$ cat src/rtl/add_pkg.sv
// Shared defaults and helpers for the pipelined carry-select adder.
package add_pkg;

   localparam int DEF_WIDTH        = 64;
   localparam int DEF_SEG_W        = 16;
   localparam int DEF_SEGS_PER_STG = 1;

   function automatic int calc_lat(input int width, input int seg_w, input int sps);
      return (width / seg_w) / sps;
   endfunction

endpackage

$ cat src/rtl/csel_seg.sv
// One segment of the adder: a plain ripple adder at a stage head,
// or a carry-select pair muxed on the incoming carry elsewhere.
module csel_seg
   import add_pkg::*;
#(
   parameter int SEG_W = DEF_SEG_W
) (
   input  logic [SEG_W-1:0] a,
   input  logic [SEG_W-1:0] b,
   input  logic             cin_sel,
   input  logic             use_select,
   output logic [SEG_W-1:0] s,
   output logic             cout
);

   logic [SEG_W:0] r0;
   logic [SEG_W:0] r1;
   logic [SEG_W:0] rs;

   always_comb begin
      r0 = '0;
      r1 = '0;
      rs = '0;
      if (use_select) begin
         r0 = {1'b0, a} + {1'b0, b};
         r1 = {1'b0, a} + {1'b0, b} + {{SEG_W{1'b0}}, 1'b1};
         rs = cin_sel ? r1 : r0;
      end else begin
         rs = {1'b0, a} + {1'b0, b} + {{SEG_W{1'b0}}, cin_sel};
      end
   end

   assign s    = rs[SEG_W-1:0];
   assign cout = rs[SEG_W];

endmodule

$ cat src/rtl/pipe_add_cs.sv
// Pipelined carry-select adder/subtractor with a global-stall
// valid/ready handshake; one stage register per group of segments.
module pipe_add_cs
   import add_pkg::*;
#(
   parameter int WIDTH        = DEF_WIDTH,
   parameter int SEG_W        = DEF_SEG_W,
   parameter int SEGS_PER_STG = DEF_SEGS_PER_STG
) (
   input  logic             clk,
   input  logic             rst_n,
   input  logic             in_valid,
   output logic             in_ready,
   input  logic [WIDTH-1:0] a,
   input  logic [WIDTH-1:0] b,
   input  logic             cin,
   input  logic             sub,
   output logic             out_valid,
   input  logic             out_ready,
   output logic [WIDTH-1:0] sum,
   output logic             cout,
   output logic             ovf,
   output logic             zero
);

   localparam int NSEG = WIDTH / SEG_W;
   localparam int SPS  = SEGS_PER_STG;
   localparam int LAT  = calc_lat(WIDTH, SEG_W, SEGS_PER_STG);

   typedef struct packed {
      logic             v;
      logic [WIDTH-1:0] s;
      logic             c;
      logic [WIDTH-1:0] a;
      logic [WIDTH-1:0] b;
      logic             cm;
   } stg_t;

   if ((WIDTH % SEG_W) != 0 || (NSEG % SEGS_PER_STG) != 0) begin : g_bad_param
      $fatal(1, "pipe_add_cs: WIDTH/SEG_W/SEGS_PER_STG do not divide evenly");
   end

   stg_t             st  [LAT];
   stg_t             cur [LAT];
   stg_t             nxt [LAT];
   logic [WIDTH-1:0] seg_sum;
   logic [NSEG-1:0]  seg_co;
   logic             adv;

   assign adv      = !st[LAT-1].v || out_ready;
   assign in_ready = adv;

   // Stage 0 works on the inverted operand; later stages on the registers.
   always_comb begin
      cur[0]   = '0;
      cur[0].v = in_valid;
      cur[0].a = a;
      cur[0].b = b ^ {WIDTH{sub}};
      cur[0].c = cin ^ sub;
      for (int k = 1; k < LAT; k++) cur[k] = st[k-1];
   end

   for (genvar j = 0; j < NSEG; j++) begin : g_seg
      localparam int K     = j / SPS;
      localparam bit FIRST = (j % SPS) == 0;
      logic ci;
      logic co;
      if (FIRST) begin : g_head
         assign ci = cur[K].c;
      end else begin : g_tail
         assign ci = g_seg[j-1].co;
      end
      csel_seg #(.SEG_W(SEG_W)) u_seg (
         .a          (cur[K].a[j*SEG_W +: SEG_W]),
         .b          (cur[K].b[j*SEG_W +: SEG_W]),
         .cin_sel    (ci),
         .use_select (FIRST ? 1'b0 : 1'b1),
         .s          (seg_sum[j*SEG_W +: SEG_W]),
         .cout       (co)
      );
      assign seg_co[j] = co;
   end

   always_comb begin
      for (int k = 0; k < LAT; k++) begin
         nxt[k] = cur[k];
         for (int i = k*SPS; i < (k+1)*SPS; i++)
            nxt[k].s[i*SEG_W +: SEG_W] = seg_sum[i*SEG_W +: SEG_W];
         nxt[k].c = seg_co[(k+1)*SPS-1];
      end
      // Carry into the MSB, recovered from the MSB sum bit.
      nxt[LAT-1].cm = cur[LAT-1].a[WIDTH-1] ^ cur[LAT-1].b[WIDTH-1]
                    ^ seg_sum[WIDTH-1];
   end

   always_ff @(posedge clk) begin
      if (!rst_n) begin
         for (int k = 0; k < LAT; k++) st[k] <= '0;
      end else if (adv) begin
         for (int k = 0; k < LAT; k++) st[k] <= nxt[k];
      end
   end

   assign out_valid = st[LAT-1].v;
   assign sum       = st[LAT-1].s;
   assign cout      = st[LAT-1].c;
   assign ovf       = st[LAT-1].cm ^ st[LAT-1].c;
   assign zero      = ~|st[LAT-1].s;

endmodule

$ cat config.mk
export PLATFORM = ihp-sg13g2
export DESIGN_NAME = pipe_add_cs
export DESIGN_NICKNAME = d
export VERILOG_FILES = /design/src/rtl/add_pkg.sv /design/src/rtl/csel_seg.sv /design/src/rtl/pipe_add_cs.sv
export SDC_FILE = /design/constraint.sdc
export NUM_CORES = 1
export LEC_CHECK = 0
export ABC_AREA = 0
export BUFFER_PORTS_ARGS = -buffer_cell sg13g2_buf_2
export CORE_ASPECT_RATIO = 1.75
export CORE_UTILIZATION = 30
export DETAILED_ROUTE_END_ITERATION = 16
export PLACE_DENSITY = 0.56
export SYNTH_ARGS = -nofsm -noshare
export SYNTH_HDL_FRONTEND = slang
export SYNTH_HIERARCHICAL = 1
export SYNTH_SLANG_ARGS = --single-unit
$ cat constraint.sdc
create_clock -name clk -period 3.8 [get_ports clk]
set_input_delay 0.76 -clock clk [delete_from_list [all_inputs] [get_ports clk]]
set_output_delay 0.76 -clock clk [all_outputs]
set_load 0.005 [all_outputs]
==> results of run 1 <==
[cells in the final DEF (no fill, tap or decap), types with 20 or more instances in the layout]
cell	instances
xor2_1	127
xnor2_1	85
dfrbpq_1	361
nor2_1	112
nor3_1	24
nand4_1	40
a22oi_1	24
buf_2	203
nand3_1	37
o21ai_1	54
nor4_1	21
a221oi_1	48
a21oi_1	76
mux2_1	359
buf_16	58
tiehi	361
nand2_1	81
and2_1	363
inv_1	70
buf_1	154
nand3b_1	20
[stage by stage]
stage	cell area (sq um)	instances	utilization [%]	hold slack [ps]
floorplan	41880	2545	-	282.1
global placement	42970	2737	33.03	343.3
detailed placement	42970	2737	33.03	336.3
CTS	45610	2796	35.06	339.6
global route	45610	2796	35.06	364.9
finish	45610	2796	35.06	344.1
[final timing paths]
kind | from | end | slack, ps
worst min-delay path | st[0][535] | st[0][730] | 340
worst max-delay path | sub | st[0][144] | 480
worst max register to register | st[0][80] | st[0][307] | 700
worst min register to register | st[0][535] | st[0][730] | 340
[cell type report]
cell class	instances	area (sq um)	share of cell area, %
clock buffers	58	2631	5.768
clock inverters	1	5.443	0.01193
inverters	70	393.7	0.8633
multi-input cells	1588	19310	42.35
flip-flops and latches	361	17690	38.78
tie cells	361	2620	5.745
repair buffers	357	2959	6.488
[where the power goes]
part	internal, mW	switching [mW]
clock network	2.22	1.17
registers	5.44	0.129
logic	0.503	0.442
[worst register-to-register path, stage delays in order (launching register included)]
cell,delay (ps)
dfrbpq_1,250
nand3_1,180
a221oi_1,410
a221oi_1,330
a221oi_1,240
a221oi_1,220
a221oi_1,470
mux2_2,300
nand4_1,60
and4_1,180
and4_1,180
mux2_1,100
and2_1,80
[routing by layer]
| metal | track usage (%) | up-vias | part of all wire (%) |
|---|---|---|---|
| Metal5 | 0 | - | 0 |
| Metal4 | 0 | 0 | 1.1 |
| Metal3 | 9.080 | 155 | 41 |
| Metal2 | 15.86 | 6428 | 58 |
| Metal1 | - | 8589 | - |
==> results by group, run 1 <==
Power and ir drop
  – Leakage: 5510 nW
  – Max VDD drop: 4.376 mV
  – Tot Pwr: 9.911 mW
  – Power per Cell Area: 217.3 nW/um^2

Floorplan
  – Die height: 513.6 microns
  – Core area: 130,100 sq um
  – # rows: 126
  – Boundary Pins: 203
  – Die X: 308.5 microns
  – Num tapcells: 0
  – Die Area: 158,500 sq um
  – Starting Density: 30.19%

Clocking
  – H-tree depth: 3
  – Postcts setup bufs: 0
  – Hold Buf Count CTS: 0
  – Clock root cell: buf_16
  – Post_cts resized: 0
  – Worst-Skew Late Latency: 300 ps
  – Max clock buf depth: 3
  – Num CTS Buffers: 55
  – Clock sinks: 361
  – Worst-path clk slew: 20 ps
  – CTS tree: done

STA
  – Slew Viols, Final: 0
  – Crit share post-route: 87.38%
  – RSZ-0062 raised after global routing: false
  – Tightest Pin Transition: 476.0 ps
  – Rel. slew slack: 81.02%
  – Endpoints failing setup: 0
  – Final worst setup slack: 479.7 ps
  – Fin crit period: 3320 ps
  – Max-fanout violation count: 0
  – Final clock skew: 11.81 ps
  – Post-route setup TNS: 0 ps
  – Max Freq: 301.2 MHz
  – Fin. Hold Viols: 0

Worst setup path
  – Worst path buffer plus inverter count: 2
  – Critical path depth: 15
  – Crit path top cell by count: a221oi_1
  – Critical path class: primary input to flop
  – Worst Path Arrival: 3490 ps
  – Delay-heaviest family, CP: compound AO/OA/AOI/OAI gates
  – Endpoint class of the critical path: flop
  – CP cell instances: buf_2 -> buf_1 -> xor2_1 -> nor2_1 -> o21ai_1 -> a221oi_1 -> a221oi_1 -> a221oi_1 -> a221oi_1 -> mux2_2 -> nand4_1 -> and4_1 -> and4_1 -> mux2_1 -> and2_1
  – Worst path required time: 3970 ps
  – Slowest CP cell: a221oi_1
  – Reg2Reg Depth: 12
  – Crit path launch type: primary input
  – Max FO, Critical Path: 7
  – Critical path's largest stage delay: 400 ps

Final layout
  – Max reg flops: 361
  – Largest regs: st x361
  – Share of cells above drive strength 1: 10.26%
  – Area Overhead vs Synth: 16.14%
  – Filler cells: 8,376
  – Fin nets: 2,928
  – Biggest register: st
  – Antenna cells: 0

Detailed routing
  – DR vias: 15,172
  – 1st-iter DRT viols: 575
  – Metal3 routed WL: 30.71 mm
  – Routed Antenna Nets: 0
  – Final wirelength: 74.37 mm
  – First-pass DRT Iterations: 4
  – Wire length on Metal4: 810 microns
  – DRT Metal2 WL: 42.86 mm
  – Vias/cell: 5.426
  – Avg WL per Cell: 26.60 microns
  – DRC Markers: 0

Logic synthesis
  – Synthesized area: 39,270 sq um
  – Cells after synthesis: 2,185
  – Syn. warnings: 7
  – Syn Area/Cell: 17.97 sq um

Worst hold path
  – Min-delay worst type: flop to flop
  – WHS Path Cells: 2

Run status
  – Status: completed

Place
  – Final HPWL DP: 59.21 mm
  – PortBufs: 202
  – Gpl congestion: 0.5021
  – Place WS: 216.6 ps

GRT
  – First-pass GRT wire length: 112.0 mm
  – Largest net degree at the start of global routing: 9
  – Congestion Overflow GR: 0
  – Initial antenna violation count: 0
  – Total Routing Usage GR: 6.094%
  – Vias in the first global route: 15,697

Job
  – Max Cap Viol: 0
No activity file was read; power rests on OpenSTA's default activity.
==> inputs of run 2 (changes only) <==
Settings changed: SYNTH_HIERARCHICAL 1 to unset.
==> results by group, run 2 <==
Run status
  – Status: completed

STA
  – RSZ-0062 raised after global routing: false
  – Final clock skew: 7.374 ps (-4.441 ps)
  – Post-route setup TNS: 0 ps (unchanged)
  – Max Freq: 388.1 MHz (+29%)
  – Rel. slew slack: 71.75% (-9.3 points)
  – Crit share post-route: 67.81% (-20 points)
  – Fin. Hold Viols: 0 (unchanged)
  – Fin crit period: 2577 ps (-743.5 ps)
  – Max-fanout violation count: 0 (unchanged)
  – Endpoints failing setup: 0 (unchanged)
  – Tightest Pin Transition: 708.3 ps (+232.3 ps)
  – Slew Viols, Final: 0 (unchanged)

Detailed routing
  – DR vias: 16,184 (+6.7%)
  – 1st-iter DRT viols: 727 (+26%)
  – Vias/cell: 5.453 (+0.49%)
  – Final wirelength: 75.19 mm (+1.1%)
  – DRC Markers: 0 (unchanged)
  – Avg WL per Cell: 25.33 microns (-4.8%)
  – First-pass DRT Iterations: 4 (unchanged)
  – Routed Antenna Nets: 0 (unchanged)

Clocking
  – Max clock buf depth: 3 (unchanged)
  – H-tree depth: 3 (unchanged)
  – CTS tree: done
  – Hold Buf Count CTS: 0 (unchanged)
  – Num CTS Buffers: 55 (unchanged)
  – Worst-Skew Late Latency: 280 ps (-20 ps)
  – Postcts setup bufs: 0 (unchanged)
  – Clock sinks: 361 (unchanged)
  – Worst-path clk slew: 20 ps (about the same)
  – Clock root cell: buf_16
  – Post_cts resized: 0 (unchanged)

Worst setup path
  – Critical path class: flop to output pin
  – Crit path top cell by count: nor4_1
  – Slowest CP cell: nor4_1
  – Worst Path Arrival: 1820 ps (-1670 ps)
  – Max FO, Critical Path: 3 (-4)
  – Crit path launch type: flop
  – Worst path required time: 3040 ps (-930 ps)
  – Worst path buffer plus inverter count: 1 (-1)
  – CP cell instances: nor4_1 -> nand4_1 -> nor4_1 -> buf_2
  – Critical path's largest stage delay: 600 ps (+200 ps)
  – Critical path depth: 4 (-11)
  – Endpoint class of the critical path: output pin
  – Reg2Reg Depth: 11 (-1)
  – Delay-heaviest family, CP: simple AND/OR/NAND/NOR gates

Floorplan
  – Starting Density: 30.20% (about the same)
  – Boundary Pins: 203 (unchanged)
  – Num tapcells: 0 (unchanged)
  – # rows: 121 (-4.0%)
  – Die X: 297.6 microns (-3.5%)
  – Die Area: 147,100 sq um (-7.1%)
  – Die height: 494.5 microns (-3.7%)
  – Core area: 119,900 sq um (-7.9%)

Final layout
  – Share of cells above drive strength 1: 8.895% (-1.4 points)
  – Antenna cells: 0 (unchanged)
  – Most common cell after layout, fill and taps aside: nand2_1
  – Area Overhead vs Synth: 16.61%
  – Most frequent cells in the layout: nand2_1, dfrbpq_1, tiehi
  – Fin nets: 3,100 (+5.9%)
  – Largest regs: st x361
  – Biggest register: st
  – Non-Filler Instances: 2,968 (+6.2%)
  – Max reg flops: 361 (unchanged)

GRT
  – Total Routing Usage GR: 6.596% (+0.50 points)
  – Congestion Overflow GR: 0 (unchanged)
  – First-pass GRT wire length: 113.4 mm (+1.2%)
  – Largest net degree at the start of global routing: 9 (unchanged)
  – Vias in the first global route: 16,501 (+5.1%)
  – Initial antenna violation count: 1 (+1)

Power and ir drop
  – Net switching fraction of the power: 17.32% (-0.26 points)
  – Sw Pwr: 1.663 mW (-4.5%)
  – Power share of the sequential group: 57.8% (+1.6 points)
  – Leakage: 5017 nW (-8.9%)
  – Max VDD drop: 15.13 mV (+250%)
  – Combinational share of power: 7.0% (-2.5 points)
  – Internal power: 7.933 mW (-2.8%)
  – Clock Power Share: 35.2% (+0.9 points)
  – Power per Cell Area: 227.5 nW/um^2 (+4.7%)

Logic synthesis
  – Cells after synthesis: 2,469 (+13%)
  – Synthesized area: 36,200 sq um (-7.8%)
  – Area fraction of the dominant cell type after synthesis: 48.86%
  – Flops & latches, synth: 361
  – Syn Area/Cell: 14.66 sq um (-18%)
  – Seq/Total Area, Yosys: 48.86%
  – Synth Flop Type: dfrbpq_1
  – Dominant cells by area after synthesis: dfrbpq_1, nand2_1, a21oi_1
  – Syn. warnings: 1 (-6)
  – Most frequent cell after synthesis: nand2_1
  – Cell accounting for the most synthesized area: dfrbpq_1
  – Distinct cells, synth: 34
  – Post-synth top cells: nand2_1, dfrbpq_1, a21oi_1

Worst hold path
  – WHS Path Cells: 2 (unchanged)
  – Min-delay worst type: flop to flop

Place
  – Final HPWL DP: 60.96 mm (+2.9%)
  – Gpl congestion: 0.4755 (-5.3%)
  – PortBufs: 202 (unchanged)
  – Placed insts: 2,909 (+6.3%)

Job
  – Max Cap Viol: 0 (unchanged)
run 2: area by class of cell:
| type | instances | area (sq um) |
|---|---|---|
| multi-input cells | 1732 | 15680 |
| clock buffers | 58 | 2631 |
| inverters | 52 | 283.0 |
| clock inverters | 1 | 5.443 |
| flip-flops and latches | 361 | 17690 |
| tie cells | 361 | 2620 |
| repair buffers | 403 | 3299 |
| fillers | 7871 | 77660 |
run 2: final timing paths:
kind | startpoint | end | slack (ps)
worst min-delay path | st[2][176] | st[2][176] | 290
worst min register to register | st[2][176] | st[2][176] | 290
worst max register to register | st[1][97] | st[2][177] | 1490
worst max-delay path | st[3][169] | zero | 1220
run 2: per-layer routing:
layer   vias to the layer above  track usage, %  share of wire (%)  routed length, microns
Metal4                        0               0                1.5                    1131
Metal3                      162           9.724                 41                   31040
Metal2                     7106           17.43                 57                   43030
Metal1                     8916               -                  -                       -
Metal5                        -               0                  0                       0
run 2: cell families after synthesis:
group	count (synthesis)	synth area share [%]
compound gates	500	13.27
xor+xnor	177	7.098
buf+inv	375	7.790
flops	361	48.86
mux	1	0.05013
other cells	1	0.02005
simple gates	1054	22.91
run 2: worst min-delay path, stage by stage (launching register included):
cell and delay, ps:
dfrbpq_1 170, nand3_1 40, o21ai_1 40
run 2: power by group through the flow:
stage | sequential [mW] | clock [mW] | combinational (mW)
after floorplan | 5.52 | 0 | 0.534
after global placement | 5.59 | 0 | 0.680
after detailed placement | 5.59 | 0 | 0.682
after CTS | 5.55 | 3.45 | 0.685
after global routing | 5.57 | 3.58 | 0.777
final | 5.55 | 3.38 | 0.676
run 2: stage by stage:
stage	setup WS, ps	hold WS, ps	cell area (sq um)	power, mW	utilization [%]
6_report	1223	286.0	42210	9.601	35.21
5_1_grt	937.3	296.7	42210	9.929	35.21
4_1_cts	1056	287.1	42210	9.683	35.21
3_5_place_dp	1169	283.7	39570	6.273	33.01
3_3_place_gp	1190	279.5	39570	6.267	33.01
2_1_floorplan	1485	266.4	38810	6.054	-
==> inputs of run 3 (changes only) <==
Settings changed: PLACE_DENSITY 0.56 to 0.58.
Clock period 3.8 ns to 2.18 ns, I/O delays scaled along.
==> results by group, run 3 (synthesized netlist as in run 2, its figures left out) <==
Clocking
  – CTS tree: done
  – Worst-path clk slew: 30 ps (about the same)
  – Hold Buf Count CTS: 0 (unchanged)
  – H-tree depth: 3 (unchanged)
  – Clock root cell: buf_16
  – Num CTS Buffers: 55 (unchanged)
  – Worst-Skew Late Latency: 290 ps (about the same)
  – Clock sinks: 361 (unchanged)
  – Max clock buf depth: 3 (unchanged)

STA
  – Final clock skew: 6.043 ps (-1.331 ps)
  – Slew Viols, Final: 0 (unchanged)
  – Fin crit period: 2027 ps
  – Post-route setup TNS: 0 ps (unchanged)
  – Crit share post-route: 92.98%
  – Tightest Pin Transition: 402.5 ps (-305.8 ps)
  – Rel. slew slack: 83.95% (+12 points)
  – Endpoints failing setup: 0 (unchanged)
  – Max Freq: 493.4 MHz
  – Final worst setup slack: 153.0 ps (-1070 ps)
  – Max-fanout violation count: 0 (unchanged)
  – Fin. Hold Viols: 0 (unchanged)

Detailed routing
  – DR vias: 16,593 (+2.5%)
  – Vias/cell: 5.464 (+0.20%)
  – Routed Antenna Nets: 0 (unchanged)
  – Final wirelength: 77.58 mm (+3.2%)
  – DRC Markers: 0 (unchanged)
  – First-pass DRT Iterations: 5 (+1)
  – 1st-iter DRT viols: 886 (+22%)
  – Avg WL per Cell: 25.54 microns (+0.83%)

Worst setup path
  – Crit path launch type: flop
  – Worst path required time: 2340 ps (-700 ps)
  – Slowest CP cell: a221oi_1
  – Critical path class: flop to flop
  – Max FO, Critical Path: 5 (+2)
  – Critical path's largest stage delay: 220 ps (-380 ps)
  – Endpoint class of the critical path: flop
  – CP cell instances: o21ai_1 -> a21o_1 -> nand3_1 -> a221oi_1 -> buf_2 -> nor4_1 -> or3_1 -> a221oi_1 -> buf_1 -> nor3_1 -> a221oi_1 -> a21oi_1 -> nor2_1
  – Worst Path Arrival: 2190 ps (+370 ps)
  – Delay-heaviest family, CP: compound AO/OA/AOI/OAI gates
  – Worst path buffer plus inverter count: 2 (+1)
  – Crit path top cell by count: a221oi_1

GRT
  – Initial antenna violation count: 0 (-1)
  – Metal4 usage: 0% (unchanged)
  – GRT Max-Usage Layer: Metal2
  – GR Layer Usage Metal3: 10.04% (+0.32 points)
  – Vias in the first global route: 16,792 (+1.8%)
  – GR Layer Usage Metal2: 18.23% (+0.79 points)
  – Congestion Overflow GR: 0 (unchanged)
  – Total Routing Usage GR: 6.861% (+0.27 points)
  – Largest net degree at the start of global routing: 9 (unchanged)
  – First-pass GRT wire length: 117.4 mm (+3.6%)

Job
  – Max Cap Viol: 0 (unchanged)

Floorplan
  – Die height: 494.5 microns (unchanged)
  – Core area: 119,900 sq um (unchanged)
  – Die X: 297.6 microns (unchanged)
  – Die Area: 147,100 sq um (unchanged)
  – Starting Density: 30.20% (unchanged)
  – # rows: 121 (unchanged)
  – Boundary Pins: 203 (unchanged)
  – Num tapcells: 0 (unchanged)

Final layout
  – Area Overhead vs Synth: 18.37%
  – Filler cells: 7,898 (+0.34%)
  – Fin nets: 3,169 (+2.2%)
  – Sequential cell area: 17,690 sq um (unchanged)
  – Biggest register: st
  – Antenna cells: 0 (unchanged)
  – Multi-input gate area: 15,680 sq um (unchanged)
  – Most frequent cells in the layout: nand2_1, dfrbpq_1, tiehi
  – Share of cells above drive strength 1: 9.779% (+0.88 points)
  – Most common cell after layout, fill and taps aside: nand2_1
  – Max reg flops: 361 (unchanged)
  – Largest regs: st x361
  – Non-Filler Instances: 3,037 (+2.3%)

Place
  – Place WS: 44.09 ps (-1125 ps)
  – Final HPWL DP: 62.83 mm (+3.1%)
  – Gpl congestion: 0.4807 (+1.1%)
  – PortBufs: 202 (unchanged)
  – Placed insts: 2,974 (+2.2%)

Run status
  – Status: completed

Power and ir drop
  – Max VDD drop: 15.63 mV (+3.3%)
  – Power per Cell Area: 392.4 nW/um^2 (+72%)
  – Leakage: 4975 nW (-0.83%)

Worst hold path
  – Min-delay worst type: flop to flop
==> run 3: cell types whose count changed in the layout (fill, tap and decap cells not counted), sizes merged <==
cell and change:
buf +69
==> run 3: through the flow <==
step                      utilization (%)  area, sq um  total power, mW  hold slack, ps
final                               35.74        42850            16.81           287.7
after global routing                35.74        42850            17.37           255.7
after CTS                           35.72        42810            16.94           252.9
after detailed placement            33.52        40180            10.97           283.6
after global placement              33.52        40180            10.96           281.0
after floorplan                         -        38810            10.55           266.4
==> run 3: routing by layer <==
metal	routed length [microns]	part of all wire (%)
Metal3	31990	41
Metal2	43660	56
Metal4	1922	2.5
Metal5	4	0.0052
==> run 3: power breakdown <==
group	internal, mW	switching (mW)
combinational	0.518	0.708
sequential	9.47	0.196
clock	3.87	2.05
==> run 3: final timing paths <==
path               from          to  slack, ps  depth (start not counted)
max reg2reg  st[0][129]  st[1][161]        150                         13
min reg2reg  st[0][136]  st[0][136]        290                          2
min          st[0][136]  st[0][136]        290                          2
max          st[0][129]  st[1][161]        150                         13
==> run 3: worst reg2reg max path, stage delays in order (launching register included) <==
cell	delay [ps]
dfrbpq_1	200
o21ai_1	170
a21o_1	180
nand3_1	130
a221oi_1	180
buf_2	140
nor4_1	50
or3_1	170
a221oi_1	220
buf_1	120
nor3_1	50
a221oi_1	150
a21oi_1	90
nor2_1	50
==> run 3: what timing repair did <==
item,4_1_cts,5_1_grt
endpoints found under the setup margin,0,2
resized for setup,0,2
setup buffers,0,4
hold endpoints to repair,0,0
==> run 3: cell type report <==
type | instances | area share, %
sequential | 361 | 41.28
tie | 361 | 6.115
inverter | 52 | 0.6606
clock inverter | 1 | 0.01270
multi-input combinational | 1732 | 36.61
timing repair buffer | 472 | 9.189
clock buffer | 58 | 6.140
